`config.mk`:
```
export PLATFORM = asap7
export DESIGN_NAME = memory_access
export DESIGN_NICKNAME = d
export VERILOG_FILES = /design/src/rtl/core_pkg.sv /design/src/rtl/mem_watchdog.sv /design/src/rtl/memory_access.sv
export SDC_FILE = /design/constraint.sdc
export NUM_CORES = 1
export LEC_CHECK = 0
export BUFFER_PORTS_ARGS = -buffer_cell BUFx2_ASAP7_75t_R
export CORE_ASPECT_RATIO = 1.5
export CORE_MARGIN = 1.2
export CORE_UTILIZATION = 53
export CORNER = BC
export CTS_CLUSTER_DIAMETER = 8
export CTS_CLUSTER_SIZE = 24
export DETAILED_ROUTE_END_ITERATION = 10
export GPL_ROUTABILITY_DRIVEN = 0
export MAX_ROUTING_LAYER = M5
export PLACE_DENSITY = 0.92
export SETUP_SLACK_MARGIN = 20.0
export SYNTH_ARGS = -nofsm -noshare
export SYNTH_HDL_FRONTEND = slang
export SYNTH_SLANG_ARGS = --single-unit
```
`constraint.sdc`:
```
# times in ps, capacitances in fF
create_clock -name clock -period 270 [get_ports clock]
set_clock_uncertainty 15 [all_clocks]
set_input_delay 13.5 -clock clock [delete_from_list [all_inputs] [get_ports clock]]
set_output_delay 13.5 -clock clock [all_outputs]
set_load 5 [all_outputs]
```
`src/rtl/core_pkg.sv`:
```
// Shared definitions for the memory-access pipeline stage.
//  - Opcode and funct3 constants used by the decode in memory_access.
//  - mem_state_t : stage FSM states.
//  - wb_elements : writeback record presented to the register-file port.
package core_pkg;

  localparam int CORE_XLEN   = 32;
  localparam int CORE_RIDX_W = 5;

  localparam logic [7:0] OP_ALU    = 8'h33;
  localparam logic [7:0] OP_ALUI   = 8'h13;
  localparam logic [7:0] OP_LOAD   = 8'h03;
  localparam logic [7:0] OP_STORE  = 8'h23;
  localparam logic [7:0] OP_JAL    = 8'h6f;
  localparam logic [7:0] OP_BRANCH = 8'h63;
  localparam logic [2:0] F3_WORD   = 3'h2;

  typedef enum logic [1:0] {
    IDLE = 2'd0,
    MEM  = 2'd1,
    HOLD = 2'd2
  } mem_state_t;

  typedef struct packed {
    logic                   we;
    logic [CORE_RIDX_W-1:0] rd;
    logic [CORE_XLEN-1:0]   rd_d;
    logic [CORE_XLEN-1:0]   pc;
  } wb_elements;

  // Register-file write enable for an incoming record. Only word-wide loads
  // count as loads; a load opcode with any other funct3 is an unknown op and
  // does not write. Writes to x0 are suppressed.
  function automatic logic wb_write_en(input logic [7:0] op,
                                       input logic [2:0] funct3,
                                       input logic [CORE_RIDX_W-1:0] rd);
    logic we;
    we = (op == OP_ALU) || (op == OP_ALUI) || (op == OP_JAL) ||
         ((op == OP_LOAD) && (funct3 == F3_WORD));
    return we && (rd != '0);
  endfunction

endpackage

```
`src/rtl/mem_watchdog.sv`:
```
// Ack watchdog for the memory-access stage (built only with MEM_TIMEOUT_EN).
//  clock, reset_n : clock, asynchronous active-low reset
//  run            : high while a memory request is outstanding
//  expire         : high during the TIMEOUT_CYC-th consecutive cycle of run
module mem_watchdog #(
  parameter int TIMEOUT_CYC = 16
) (
  input  logic clock,
  input  logic reset_n,
  input  logic run,
  output logic expire
);

  localparam int CW = $clog2(TIMEOUT_CYC + 1);
  localparam logic [CW-1:0] LAST = CW'(TIMEOUT_CYC - 1);

  logic [CW-1:0] count;

  // NOTE: sequential state is written with non-blocking assignments so every
  // flop samples pre-edge values regardless of block ordering.
  always_ff @(posedge clock or negedge reset_n) begin
    if (!reset_n) begin
      count <= '0;
    end else if (!run) begin
      count <= '0;
    end else if (count != LAST) begin
      count <= count + 1'b1;
    end
  end

  // Count is 0 in the first request cycle, so LAST marks cycle TIMEOUT_CYC.
  assign expire = run && (count == LAST);

endmodule

```
`src/rtl/memory_access.sv`:
```
// Memory-access pipeline stage, downstream of execute.
// Accepts one executed instruction per in_valid/in_ready handshake, performs
// word LW/SW over a req/ack data-memory bus, passes ALU/JAL results through,
// and presents a writeback record on out_* with an out_valid/out_ready handshake.
//  clock, reset_n          : clock, asynchronous active-low reset
//  in_*                    : execute result (op, funct3, rd, rd_d, addr, memw_d, pc)
//  dmem_*                  : data-memory bus (req/we/addr/wdata out, ack/rdata in)
//  out_*                   : writeback record (we, rd, rd_d, pc)
//  mem_err                 : sticky ack-timeout flag
// Build option: define MEM_TIMEOUT_EN to abort requests not acked within
// TIMEOUT_CYC cycles; otherwise MEM waits indefinitely and mem_err is 0.
module memory_access
  import core_pkg::*;
#(
  parameter int XLEN        = CORE_XLEN,
  parameter int RIDX_W      = CORE_RIDX_W,
  parameter int TIMEOUT_CYC = 16
) (
  input  logic              clock,
  input  logic              reset_n,
  input  logic              in_valid,
  output logic              in_ready,
  input  logic [7:0]        in_op,
  input  logic [2:0]        in_funct3,
  input  logic [RIDX_W-1:0] in_rd,
  input  logic [XLEN-1:0]   in_rd_d,
  input  logic [XLEN-1:0]   in_addr,
  input  logic [XLEN-1:0]   in_memw_d,
  input  logic [XLEN-1:0]   in_pc,
  output logic              dmem_req,
  output logic              dmem_we,
  output logic [XLEN-1:0]   dmem_addr,
  output logic [XLEN-1:0]   dmem_wdata,
  input  logic              dmem_ack,
  input  logic [XLEN-1:0]   dmem_rdata,
  output logic              out_valid,
  input  logic              out_ready,
  output logic              out_we,
  output logic [RIDX_W-1:0] out_rd,
  output logic [XLEN-1:0]   out_rd_d,
  output logic [XLEN-1:0]   out_pc,
  output logic              mem_err
);

  mem_state_t state;
  wb_elements wb;
  logic       mem_we;
  logic [XLEN-1:0] mem_addr;
  logic [XLEN-1:0] mem_wdata;

  logic in_is_load;
  logic in_is_store;
  logic accept;
  logic timeout;

  assign in_is_load  = (in_op == OP_LOAD)  && (in_funct3 == F3_WORD);
  assign in_is_store = (in_op == OP_STORE) && (in_funct3 == F3_WORD);

  // HOLD can take a new record in the same cycle its current one drains.
  assign in_ready = (state == IDLE) || ((state == HOLD) && out_ready);
  assign accept   = in_valid && in_ready;

`ifdef MEM_TIMEOUT_EN
  logic err_q;

  mem_watchdog #(.TIMEOUT_CYC(TIMEOUT_CYC)) u_watchdog (
    .clock  (clock),
    .reset_n(reset_n),
    .run    (state == MEM),
    .expire (timeout)
  );

  always_ff @(posedge clock or negedge reset_n) begin
    if (!reset_n) begin
      err_q <= 1'b0;
    end else if ((state == MEM) && timeout && !dmem_ack) begin
      err_q <= 1'b1;
    end
  end

  assign mem_err = err_q;
`else
  assign timeout = 1'b0;
  assign mem_err = 1'b0;
`endif

  always_ff @(posedge clock or negedge reset_n) begin
    if (!reset_n) begin
      state     <= IDLE;
      wb        <= '0;
      mem_we    <= 1'b0;
      mem_addr  <= '0;
      mem_wdata <= '0;
    end else begin
      case (state)
        IDLE, HOLD: begin
          if (accept) begin
            wb.we     <= wb_write_en(in_op, in_funct3, in_rd);
            wb.rd     <= in_rd;
            wb.rd_d   <= in_rd_d;
            wb.pc     <= in_pc;
            mem_we    <= in_is_store;
            mem_addr  <= in_addr;
            mem_wdata <= in_memw_d;
            state     <= (in_is_load || in_is_store) ? MEM : HOLD;
          end else if ((state == HOLD) && out_ready) begin
            state <= IDLE;
          end
        end
        MEM: begin
          // An ack on the watchdog's limit cycle completes normally.
          if (dmem_ack) begin
            if (!mem_we) wb.rd_d <= dmem_rdata;
            state <= HOLD;
          end else if (timeout) begin
            wb.we <= 1'b0;
            state <= HOLD;
          end
        end
        default: state <= IDLE;
      endcase
    end
  end

  assign dmem_req   = (state == MEM);
  assign dmem_we    = dmem_req && mem_we;
  assign dmem_addr  = mem_addr;
  assign dmem_wdata = mem_wdata;

  assign out_valid = (state == HOLD);
  assign out_we    = wb.we;
  assign out_rd    = wb.rd;
  assign out_rd_d  = wb.rd_d;
  assign out_pc    = wb.pc;

endmodule

```
==> metrics.txt, run 1 <==
compound-gate portion of the synthesized area 16.2%; Async S/R FF share, synth 100%; Simple-Gate Fraction of Synth Area 14.7%; Fail Step global routing (5_1_grt); Area contributors post-synth DFFASRHQNx1, AND2x2, AO21x1; tool error [ERROR DPL-0033] detailed placement checks failed during check placement.; count leader, synth INVx1; clock root buffer BUFx4; cells after synthesis 606; most used flip-flop cell after synthesis DFFASRHQNx1; synthesized area per cell 0.147 sq um; count of cell types in the netlist 24; main combinational cell family by area after synthesis compound AO/OA/AOI/OAI gates; Sink Count 137; Hold Buf Count CTS 240; setup bufs post-CTS 0; Initial Util 54.1%; run status did not finish; CTS Buf Count 17; die span in x 13.0 microns; Synth top area share 58.2%; DP Wirelength 1870 microns; chip height 18.3 microns; count of input and output buffers 318; top cells by instance count after synthesis INVx1, DFFASRHQNx1, AND2x2, AO21x1, NOR2x1; maximum root-to-sink buffer count 2; FP Rows 58; post-synthesis sequential area ratio 58.2%; area leader, netlist DFFASRHQNx1; htree depth 4; largest net degree at the start of global routing 71; CTS resizes 0; #FFs+latches synth 137; XOR/XNOR Fraction of Synth Area 0%; synth warn 1; mapped cell area 89.2 sq um; io pins 320; adder-cell share of the synthesized area 0%; Placed Cells 1152
[per-stage QoR]
stage          cell area, sq um  worst slack (ps)
2_1_floorplan              95.1              83.6
3_3_place_gp                120              58.4
3_5_place_dp                120              55.8
4_1_cts                     143              47.9
[cell families after synthesis]
kind of cell / count (synthesis)
other: 2
AND/OR/NAND/NOR: 149
flip-flops: 137
AO/OA/AOI/OAI: 141
buffers and inverters: 177
==> run 2: changes to the inputs <==
==> config.mk (replaced) <==
export PLATFORM = asap7
export DESIGN_NAME = memory_access
export DESIGN_NICKNAME = d
export VERILOG_FILES = /design/src/rtl/core_pkg.sv /design/src/rtl/mem_watchdog.sv /design/src/rtl/memory_access.sv
export SDC_FILE = /design/constraint.sdc
export NUM_CORES = 1
export LEC_CHECK = 0
export BUFFER_PORTS_ARGS = -buffer_cell BUFx2_ASAP7_75t_R
export CORE_MARGIN = 1.2
export CORE_UTILIZATION = 40
export CORNER = BC
export DETAILED_ROUTE_END_ITERATION = 10
export GPL_ROUTABILITY_DRIVEN = 0
export PLACE_DENSITY_LB_ADDON = 0.15
export SYNTH_ARGS = -nofsm -noshare
export SYNTH_HDL_FRONTEND = slang
export SYNTH_SLANG_ARGS = --single-unit
==> run 2 against run 1 <==
The flow now finishes, with violations (negative hold slack). Synthesized area stayed put. Synthesized cell count stayed put.
==> metrics.txt, run 2 <==
final max-slew violation count 0; GRT M4 Usage 5.65%; vias in the first global route 7684; FP Rows 54 (-6.9%); Final ANT Viol Nets 0; most used flip-flop cell after synthesis DFFASRHQNx1; Worst-path clk slew 11 ps; commonest non-fill, non-tap cell in the layout BUFx2; Via-to-Cell Ratio 5.67; maximum vdd drop 5930 uV; Sw Ratio 34.0%; Synth top area share 58.2% (unchanged); adder-cell share of the synthesized area 0% (unchanged); GRT overflow 0; fin crit share 94.6%; routed vias 9616; Initial Util 41.2% (-13 points); first-pass detailed-route iteration total 4; die span in x 17.3 microns (+33%); Area contributors post-synth DFFASRHQNx1, AND2x2, AO21x1; most frequent cells in the layout BUFx2, INVx1, DFFASRHQNx1, TIEHIx1; Crit Path Max Fanout 90; Clk Latency, worst-skew pair 60 ps; maximum root-to-sink buffer count 2 (unchanged); TNS Setup 0 ps; DR iter-0 viols 193; cells after synthesis 606 (unchanged); clock root buffer BUFx4; top cells by instance count after synthesis INVx1, DFFASRHQNx1, AND2x2, AO21x1, NOR2x1; Leak 79.1 nW; RSZ-0062 raised after global routing false; final std cells w/o fill 1696; Die Area 300 sq um; CTS tree done; synthesized area per cell 0.147 sq um (unchanged); count of input and output buffers 318 (unchanged); pwr dens 15500 nW/um^2; reg-to-reg slack, setup 15 ps; count of cell types in the netlist 24 (unchanged); largest net degree at the start of global routing 91; Placed Cells 1145 (-0.61%); Max-slew headroom 46.6%; internal power 1.66 mW; Switch Pwr 0.857 mW; synth warn 1 (unchanged); DP Wirelength 1800 microns (-3.9%); Total Routing Usage GR 10.3%; htree depth 4 (unchanged); final core utilization 75.0%; first-pass GRT wire length 3950 microns; #FFs+latches synth 137 (unchanged); ANT cells 0; Worst Setup End Kind flip-flop; pre-CTS WS 33.7 ps (-22.2 ps); area leader, netlist DFFASRHQNx1; count leader, synth INVx1; WL final 3000 microns; register share of total power 31.7%; mapped cell area 89.2 sq um (unchanged); Slew @ Worst Pin 171 ps; critical path type reg -> reg; clock share of power 30.4%; M3 Usage GRT 18.9%; final hold vios 35; Area Overhead vs Synth 82.0%; Core Footprint 217 sq um; WP data arrival 287 ps; Max Cap Viol 0; combinational power share 37.9%; endpoints failing setup 0; CP required 302 ps; drt drc 0; Setup WS post-layout 14.6 ps; Final min period 255 ps; nets@finish 1757; share of cells above drive strength 1 62.2%; compound-gate portion of the synthesized area 16.2% (unchanged); XOR/XNOR Fraction of Synth Area 0% (unchanged); failing checks negative hold slack; GR Util M2 21.8%; chip height 17.3 microns (-5.2%); CTS Buf Count 17 (unchanged); run status finished, violations left; Sink Count 137 (unchanged); io pins 320 (unchanged); Max Clock Freq 3910 MHz; Simple-Gate Fraction of Synth Area 14.7% (unchanged); setup bufs post-CTS 0 (unchanged); post-synthesis sequential area ratio 58.2% (unchanged); Startpoint Class flip-flop; Post-Route Hold Slack -36.1 ps; worst hold path class in -> reg; post-DR wirelength/cell 1.77 microns; Async S/R FF share, synth 100% (unchanged); main combinational cell family by area after synthesis compound AO/OA/AOI/OAI gates; busiest layer in global routing M2
-- run 2: cell families after synthesis --
kind of cell           count (synthesis)
AOI/OAI and AO/OA                    141
DFF                                  137
buffers and inverters                177
other                                  2
and+or+nand+nor                      149
-- run 2: worst max-delay path, stage by stage, from the launching register on --
cell and delay [ps]:
DFFASRHQNx1 55, OA211x2 32, BUFx5 43, AND2x2 29, BUFx2 14, AO21x1 12
BUFx2 14
-- run 2: path summary, 6_finish.rpt --
| kind | startpoint | to | cells after the start |
|---|---|---|---|
| setup / recovery | state[1]$_DFFE_PN0P_ | dmem_wdata[22]$_DFFE_PN0P_ | 6 |
| hold / removal | in_op[5] | mem_we$_DFFE_PN0P_ | 3 |
| setup reg to reg | state[1]$_DFFE_PN0P_ | dmem_wdata[22]$_DFFE_PN0P_ | 6 |
| hold reg to reg | out_rd[4]$_DFFE_PN0P_ | out_rd[4]$_DFFE_PN0P_ | 2 |
| max in group asynchronous | reset_n | out_rd_d[18]$_DFFE_PN0P_ | 5 |
| min in group asynchronous | reset_n | dmem_wdata[19]$_DFFE_PN0P_ | 5 |
-- run 2: final cells by class --
class,instances,area (sq um)
multi-input combinational,290,27.6
clock inverter,9,0.773
tie,138,6.04
fill,1034,54.2
timing repair buffer,849,62.4
tap,108,3.15
inverter,143,6.27
sequential,137,51.9
clock buffer,22,4.16
-- run 2: repair_timing --
item	CTS	global route
endpoints found under the setup margin	0	25
hold buffers	236	284
hold endpoints to repair	183	105
resized for setup	0	3
-- run 2: metal layers --
metal | up-vias | wire length, microns
M3 | 774 | 1470
M2 | 4965 | 959
M6 | 0 | 0
M5 | 0 | 189
M1 | 3682 | -
M4 | 195 | 381
M7 | - | 0
-- run 2: stage by stage --
step                      power, mW  cell area [sq um]
after floorplan                1.28               95.1
after global placement         1.51                119
after detailed placement       1.51                119
after CTS                      2.38                142
after global routing           2.59                162
final                          2.52                162
-- run 2: power by group through the flow --
stage	Sequential (mW)	Clock [mW]	Combinational, mW
2_1_floorplan	0.806	0	0.472
3_3_place_gp	0.809	0	0.698
3_5_place_dp	0.810	0	0.698
4_1_cts	0.798	0.770	0.812
5_1_grt	0.804	0.794	0.992
6_report	0.799	0.766	0.955
(Power assumes the default switching activity.)
==> run 3: changes to the inputs <==
--- a/config.mk
+++ b/config.mk
@@ -12,6 +12,7 @@
 export DETAILED_ROUTE_END_ITERATION = 10
 export GPL_ROUTABILITY_DRIVEN = 0
 export PLACE_DENSITY_LB_ADDON = 0.15
+export SETUP_SLACK_MARGIN = 20.0
 export SYNTH_ARGS = -nofsm -noshare
 export SYNTH_HDL_FRONTEND = slang
 export SYNTH_SLANG_ARGS = --single-unit
==> run 3 against run 2 <==
The run still ends with negative hold slack unresolved. Die area stayed put. Critical endpoint is now out_rd[2]$_DFFE_PN0P_. Critical path type unchanged. Largest cell class unchanged. Critical path depth is 1 lower. Hold slack better by 16 ps.
==> metrics.txt, run 3 (synthesis gave the netlist of run 2 again) <==
Clk Latency, worst-skew pair 60 ps (about the same); Leak 79.0 nW (-0.12%); RSZ-0062 raised after global routing false; maximum vdd drop 5990 uV (+0.91%); cell count of the worst reg-to-reg path 5 (-1); WL final 3000 microns (+0.10%); nets@finish 1756 (-0.057%); maximum root-to-sink buffer count 2 (unchanged); final std cells w/o fill 1695 (-0.059%); DP Wirelength 1800 microns (unchanged); Max Clock Freq 3770 MHz (-3.7%); Sink Count 137 (unchanged); CTS tree done; first-pass GRT wire length 3920 microns (-0.84%); first-pass detailed-route iteration total 5 (+1); Total Routing Usage GR 10.3% (-0.097 points); Max Cap Viol 0 (unchanged); share of cells above drive strength 1 62.1% (about the same); die span in x 17.3 microns (unchanged); Setup WS post-layout 4.82 ps (-9.74 ps); Area Overhead vs Synth 81.9% (about the same); clock root buffer BUFx4; final core utilization 74.9% (about the same); FP Rows 54 (unchanged); CP required 310 ps (+8 ps); most frequent cells in the layout BUFx2, INVx1, DFFASRHQNx1, TIEHIx1; TNS Setup 0 ps (unchanged); vias in the first global route 7738 (+0.70%); ANT cells 0 (unchanged); fin area 162 sq um (about the same); Worst Setup End Kind flip-flop; Core Footprint 217 sq um (unchanged); Crit Path Max Fanout 90 (unchanged); Final min period 265 ps (+9.74 ps); worst hold path class in -> reg; failing checks negative hold slack; Worst-path clk slew 11 ps (about the same); Initial Util 41.2% (unchanged); pre-CTS WS 33.7 ps (unchanged); Placed Cells 1145 (unchanged); setup bufs post-CTS 0 (unchanged); commonest non-fill, non-tap cell in the layout BUFx2; Post-Route Hold Slack -20.3 ps (+15.8 ps); critical path type reg -> reg; Die Area 300 sq um (unchanged); count of input and output buffers 318 (unchanged); Final ANT Viol Nets 0 (unchanged); routed vias 9622 (+0.062%); io pins 320 (unchanged); GRT overflow 0 (unchanged); Tot Pwr 2.48 mW (-1.6%); post-DR wirelength/cell 1.77 microns (+0.16%); fin crit share 98.2% (+3.6 points); chip height 17.3 microns (unchanged); DR iter-0 viols 141 (-27%); CTS Buf Count 17 (unchanged); endpoints failing setup 0 (unchanged); reg2reg start state[1]$_DFFE_PN0P_; Hold Path Sink out_we$_DFFE_PN0P_; Via-to-Cell Ratio 5.68 (+0.12%); FF-to-FF End out_rd[2]$_DFFE_PN0P_; htree depth 4 (unchanged); WP data arrival 305 ps (+18 ps); drt drc 0 (unchanged); DP Area 119 sq um (unchanged); hold depth 4 (+1); pwr dens 15300 nW/um^2 (-1.6%); run status finished, violations left; largest net degree at the start of global routing 91 (unchanged); final hold vios 79 (+130%); reg-to-reg slack, setup 5 ps (-10 ps); Slew @ Worst Pin 179 ps (+8.25 ps); Max-slew headroom 44.1% (-2.6 points); final max-slew violation count 0 (unchanged); worst hold start in_op[4]; CP Launch Point state[1]$_DFFE_PN0P_; Startpoint Class flip-flop
## run 3: cell count changes in the layout (fill, tap and decap cells not counted)
cell,change
BUFx2,-1
BUFx4,+1
BUFx5,-1
## run 3: worst max-delay path by stage
stage                            endpoint  cells after the start
5_1_grt             out_rd[2]$_DFFE_PN0P_                      5
3_5_place_dp   dmem_wdata[20]$_DFFE_PN0P_                      4
6_report            out_rd[2]$_DFFE_PN0P_                      5
4_1_cts        dmem_wdata[10]$_DFFE_PN0P_                      5
2_1_floorplan    out_rd_d[10]$_DFFE_PN0P_                      6
3_3_place_gp        out_pc[6]$_DFFE_PN0P_                      4
## run 3: layer usage
layer | routed length (microns) | track usage [%] | part of all wire [%]
M2 | 960 | 21.9 | 32
M3 | 1460 | 18.9 | 49
M4 | 399 | 5.22 | 13
M5 | 179 | 5.08 | 6.0
M6 | 0 | 0 | 0
M7 | 0 | 0 | 0
## run 3: cell type report
| cell class | count | area (sq um) |
|---|---|---|
| tie | 138 | 6.04 |
| clock inverter | 9 | 0.773 |
| multi-input combinational | 290 | 27.6 |
| tap | 108 | 3.15 |
| fill | 1025 | 54.3 |
| clock buffer | 22 | 4.16 |
| timing repair buffer | 848 | 62.3 |
| sequential | 137 | 51.9 |
| inverter | 143 | 6.27 |
## run 3: repair_timing
action | CTS | global route
resized for setup | 0 | 1
setup endpoints to repair | 0 | 50
hold buffers | 236 | 283
endpoints found under the hold margin | 183 | 124
## run 3: worst max-delay path, stage by stage (launching register included)
cell and delay, ps:
DFFASRHQNx1 56, OA211x2 33, BUFx4 43, AND2x2 39, BUFx2 14, AO21x1 15
## run 3: power breakdown
group / leakage (nW) / internal, mW / total, mW / switching (mW)
registers: 15.7 / 0.752 / 0.800 / 0.0473
logic: 58.9 / 0.435 / 0.915 / 0.480
clock network: 4.47 / 0.444 / 0.765 / 0.321
total: 79.0 / 1.63 / 2.48 / 0.848
==> run 4: changes to the inputs <==
--- a/config.mk
+++ b/config.mk
@@ -11,7 +11,7 @@
 export CORNER = BC
 export DETAILED_ROUTE_END_ITERATION = 10
 export GPL_ROUTABILITY_DRIVEN = 0
-export PLACE_DENSITY_LB_ADDON = 0.15
+export PLACE_DENSITY = 0.7
 export SETUP_SLACK_MARGIN = 20.0
 export SYNTH_ARGS = -nofsm -noshare
 export SYNTH_HDL_FRONTEND = slang
==> constraint.sdc (replaced) <==
# times in ps, capacitances in fF
create_clock -name clock -period 285 [get_ports clock]
set_clock_uncertainty 15 [all_clocks]
set_input_delay 14.25 -clock clock [delete_from_list [all_inputs] [get_ports clock]]
set_output_delay 14.25 -clock clock [all_outputs]
set_load 5 [all_outputs]
==> run 4 against run 3 <==
The flow still finishes with violations (negative hold slack). Combinational power shrank 1%. Setup slack gained 2.1 ps. Critical path depth grew 1. Global-route usage grew 0.77 points. Largest cell class unchanged.
==> metrics.txt, run 4 (synthesis gave the netlist of run 2 again) <==
Initial Util 41.2% (unchanged); RSZ-0062 raised after global routing false; M3 wire length 1630 microns (+11%); final core utilization 75.5% (+0.60 points); FP Rows 54 (unchanged); DR iter-0 viols 200 (+42%); drt drc 0 (unchanged); share of cells above drive strength 1 62.3% (+0.17 points); failing checks negative hold slack; worst hold start in_pc[28]; FF-to-FF End dmem_wdata[13]$_DFFE_PN0P_; Max Cap Viol 0 (unchanged); Worst-path clk slew 12 ps (about the same); Tot Pwr 2.43 mW (-2.0%); commonest non-fill, non-tap cell in the layout BUFx2; Area Overhead vs Synth 83.4%; hold depth 3 (-1); final hold vios 45 (-43%); post-DR wirelength/cell 1.90 microns (+7.5%); final max-slew violation count 0 (unchanged); CTS tree done; critical-path cell list OA211x2, BUFx6f, AND2x2, BUFx2, AO21x1, BUFx2; reg-to-reg slack, setup 7 ps (+2 ps); Max-slew headroom 38.1% (-6.0 points); io pins 320 (unchanged); die span in x 17.3 microns (unchanged); CTS Buf Count 17 (unchanged); Total Routing Usage GR 11.0% (+0.77 points); Via-to-Cell Ratio 5.76 (+1.5%); Leak 79.8 nW (+0.98%); final std cells w/o fill 1702 (+0.41%); pwr dens 14900 nW/um^2 (-2.8%); most frequent cells in the layout BUFx2, INVx1, DFFASRHQNx1, TIEHIx1, AO21x1; WL final 3240 microns (+8.0%); Post-Route Hold Slack -36.0 ps (-15.6 ps); largest net degree at the start of global routing 91 (unchanged); clock root buffer BUFx4; maximum root-to-sink buffer count 2 (unchanged); maximum vdd drop 6330 uV (+5.8%); fin crit share 97.6% (-0.65 points); CP max stage cell DFFASRHQNx1; Sink Count 137 (unchanged); Hold Path Sink out_pc[28]$_DFFE_PN0P_; nets@finish 1762 (+0.34%); Final min period 278 ps (+12.9 ps); WP data arrival 320 ps (+15 ps); Startpoint Class flip-flop; Placed Cells 1146 (+0.087%); Most Frequent Cell on Critical Path BUFx2; first-pass detailed-route iteration total 4 (-1); wire length on M2 941 microns (-2.0%); ANT cells 0 (unchanged); Critical path buffers and inverters 3 (+1); Crit Path Max Fanout 90 (unchanged); setup bufs post-CTS 0 (unchanged); Switch Pwr 0.840 mW (-0.95%); Filler cells 899 (-12%); endpoints failing setup 0 (unchanged); Worst Setup End Kind flip-flop; vias in the first global route 7960 (+2.9%); TNS Setup 0 ps (unchanged); DP Wirelength 1860 microns (+3.6%); clock share of power 31.5% (+0.7 points); cell count of the worst reg-to-reg path 6 (+1); worst hold path class in -> reg; Max Clock Freq 3600 MHz (-4.6%); routed length on M4 438 microns (+9.8%); Sw Ratio 34.6% (+0.38 points); CP required 327 ps (+17 ps); chip height 17.3 microns (unchanged); cell family with most CP delay flip-flops; first-pass GRT wire length 4180 microns (+6.6%); Slew @ Worst Pin 198 ps (+19.2 ps); Clk Latency, worst-skew pair 60 ps (about the same); run status finished, violations left; reg2reg start state[1]$_DFFE_PN0P_; critical path type reg -> reg; htree depth 4 (unchanged); Core Footprint 217 sq um (unchanged); combinational power share 37.3% (+0.4 points); Final ANT Viol Nets 0 (unchanged); register share of total power 31.3% (-1.0 points); GRT overflow 0 (unchanged); count of input and output buffers 318 (unchanged); routed vias 9808 (+1.9%); crit-path max cell delay 56 ps (about the same); internal power 1.59 mW (-2.6%); Die Area 300 sq um (unchanged)
run 4: cell count changes in the layout (fill, tap and decap cells not counted):
cell / delta
CKINVDCx5p33: +2
BUFx12: -1
AND2x2: -2
BUFx8: +3
BUFx3: +2
INVx3: -3
INVx4: +2
AND2x4: +2
BUFx2: +3
BUFx4: -1
run 4: worst max-delay path by stage:
stage	from	to	slack [ps]	cells after the start
3_5_place_dp	state[1]$_DFFE_PN0P_	dmem_addr[5]$_DFFE_PN0P_	49	5
3_3_place_gp	state[1]$_DFFE_PN0P_	dmem_addr[6]$_DFFE_PN0P_	48	5
6_report	state[1]$_DFFE_PN0P_	dmem_wdata[13]$_DFFE_PN0P_	7	6
4_1_cts	state[1]$_DFFE_PN0P_	dmem_wdata[3]$_DFFE_PN0P_	42	7
2_1_floorplan	state[1]$_DFFE_PN0P_	out_rd_d[10]$_DFFE_PN0P_	99	6
5_1_grt	state[1]$_DFFE_PN0P_	out_pc[23]$_DFFE_PN0P_	4	6
run 4: repair_timing:
action	CTS	global route
gates resized for setup	0	2
hold buffers	237	287
hold endpoints to repair	187	98
setup endpoints to repair	0	30
run 4: area by class of cell:
type / count / area [sq um] / area share (%)
sequential: 137 / 51.9 / 31.8
multi-input combinational: 290 / 27.7 / 17.0
tie: 138 / 6.04 / 3.69
clock inverter: 10 / 1.37 / 0.838
timing repair buffer: 854 / 62.7 / 38.4
clock buffer: 22 / 4.30 / 2.63
tap: 108 / 3.15 / 1.93
inverter: 143 / 6.27 / 3.83
run 4: power by group through the flow:
| stage | logic, mW | registers (mW) | clock network, mW |
|---|---|---|---|
| floorplan | 0.447 | 0.763 | 0 |
| global placement | 0.658 | 0.767 | 0 |
| detailed placement | 0.661 | 0.769 | 0 |
| CTS | 0.758 | 0.757 | 0.766 |
| global route | 0.938 | 0.764 | 0.788 |
| finish | 0.905 | 0.760 | 0.764 |
run 4: worst reg2reg max path: stages, from the launching register on:
cell and delay (ps):
DFFASRHQNx1 56, OA211x2 34, BUFx6f 24, AND2x2 102, BUFx2 15, AO21x1 16, BUFx2 14
run 4: layer usage:
metal,global-route usage (%),share of wire (%),vias to the layer above
M7,0,0,-
M6,0,0,0
M5,5.72,7.3,0
M4,5.82,14,218
M3,21.3,50,850
M2,21.8,29,5047
M1,-,-,3693
run 4: stage by stage:
| stage | cell area, sq um | setup WS, ps |
|---|---|---|
| after floorplan | 95.1 | 98.6 |
| after global placement | 120 | 48.4 |
| after detailed placement | 120 | 48.7 |
| after CTS | 142 | 41.7 |
| after global routing | 164 | 3.75 |
| final | 164 | 6.93 |
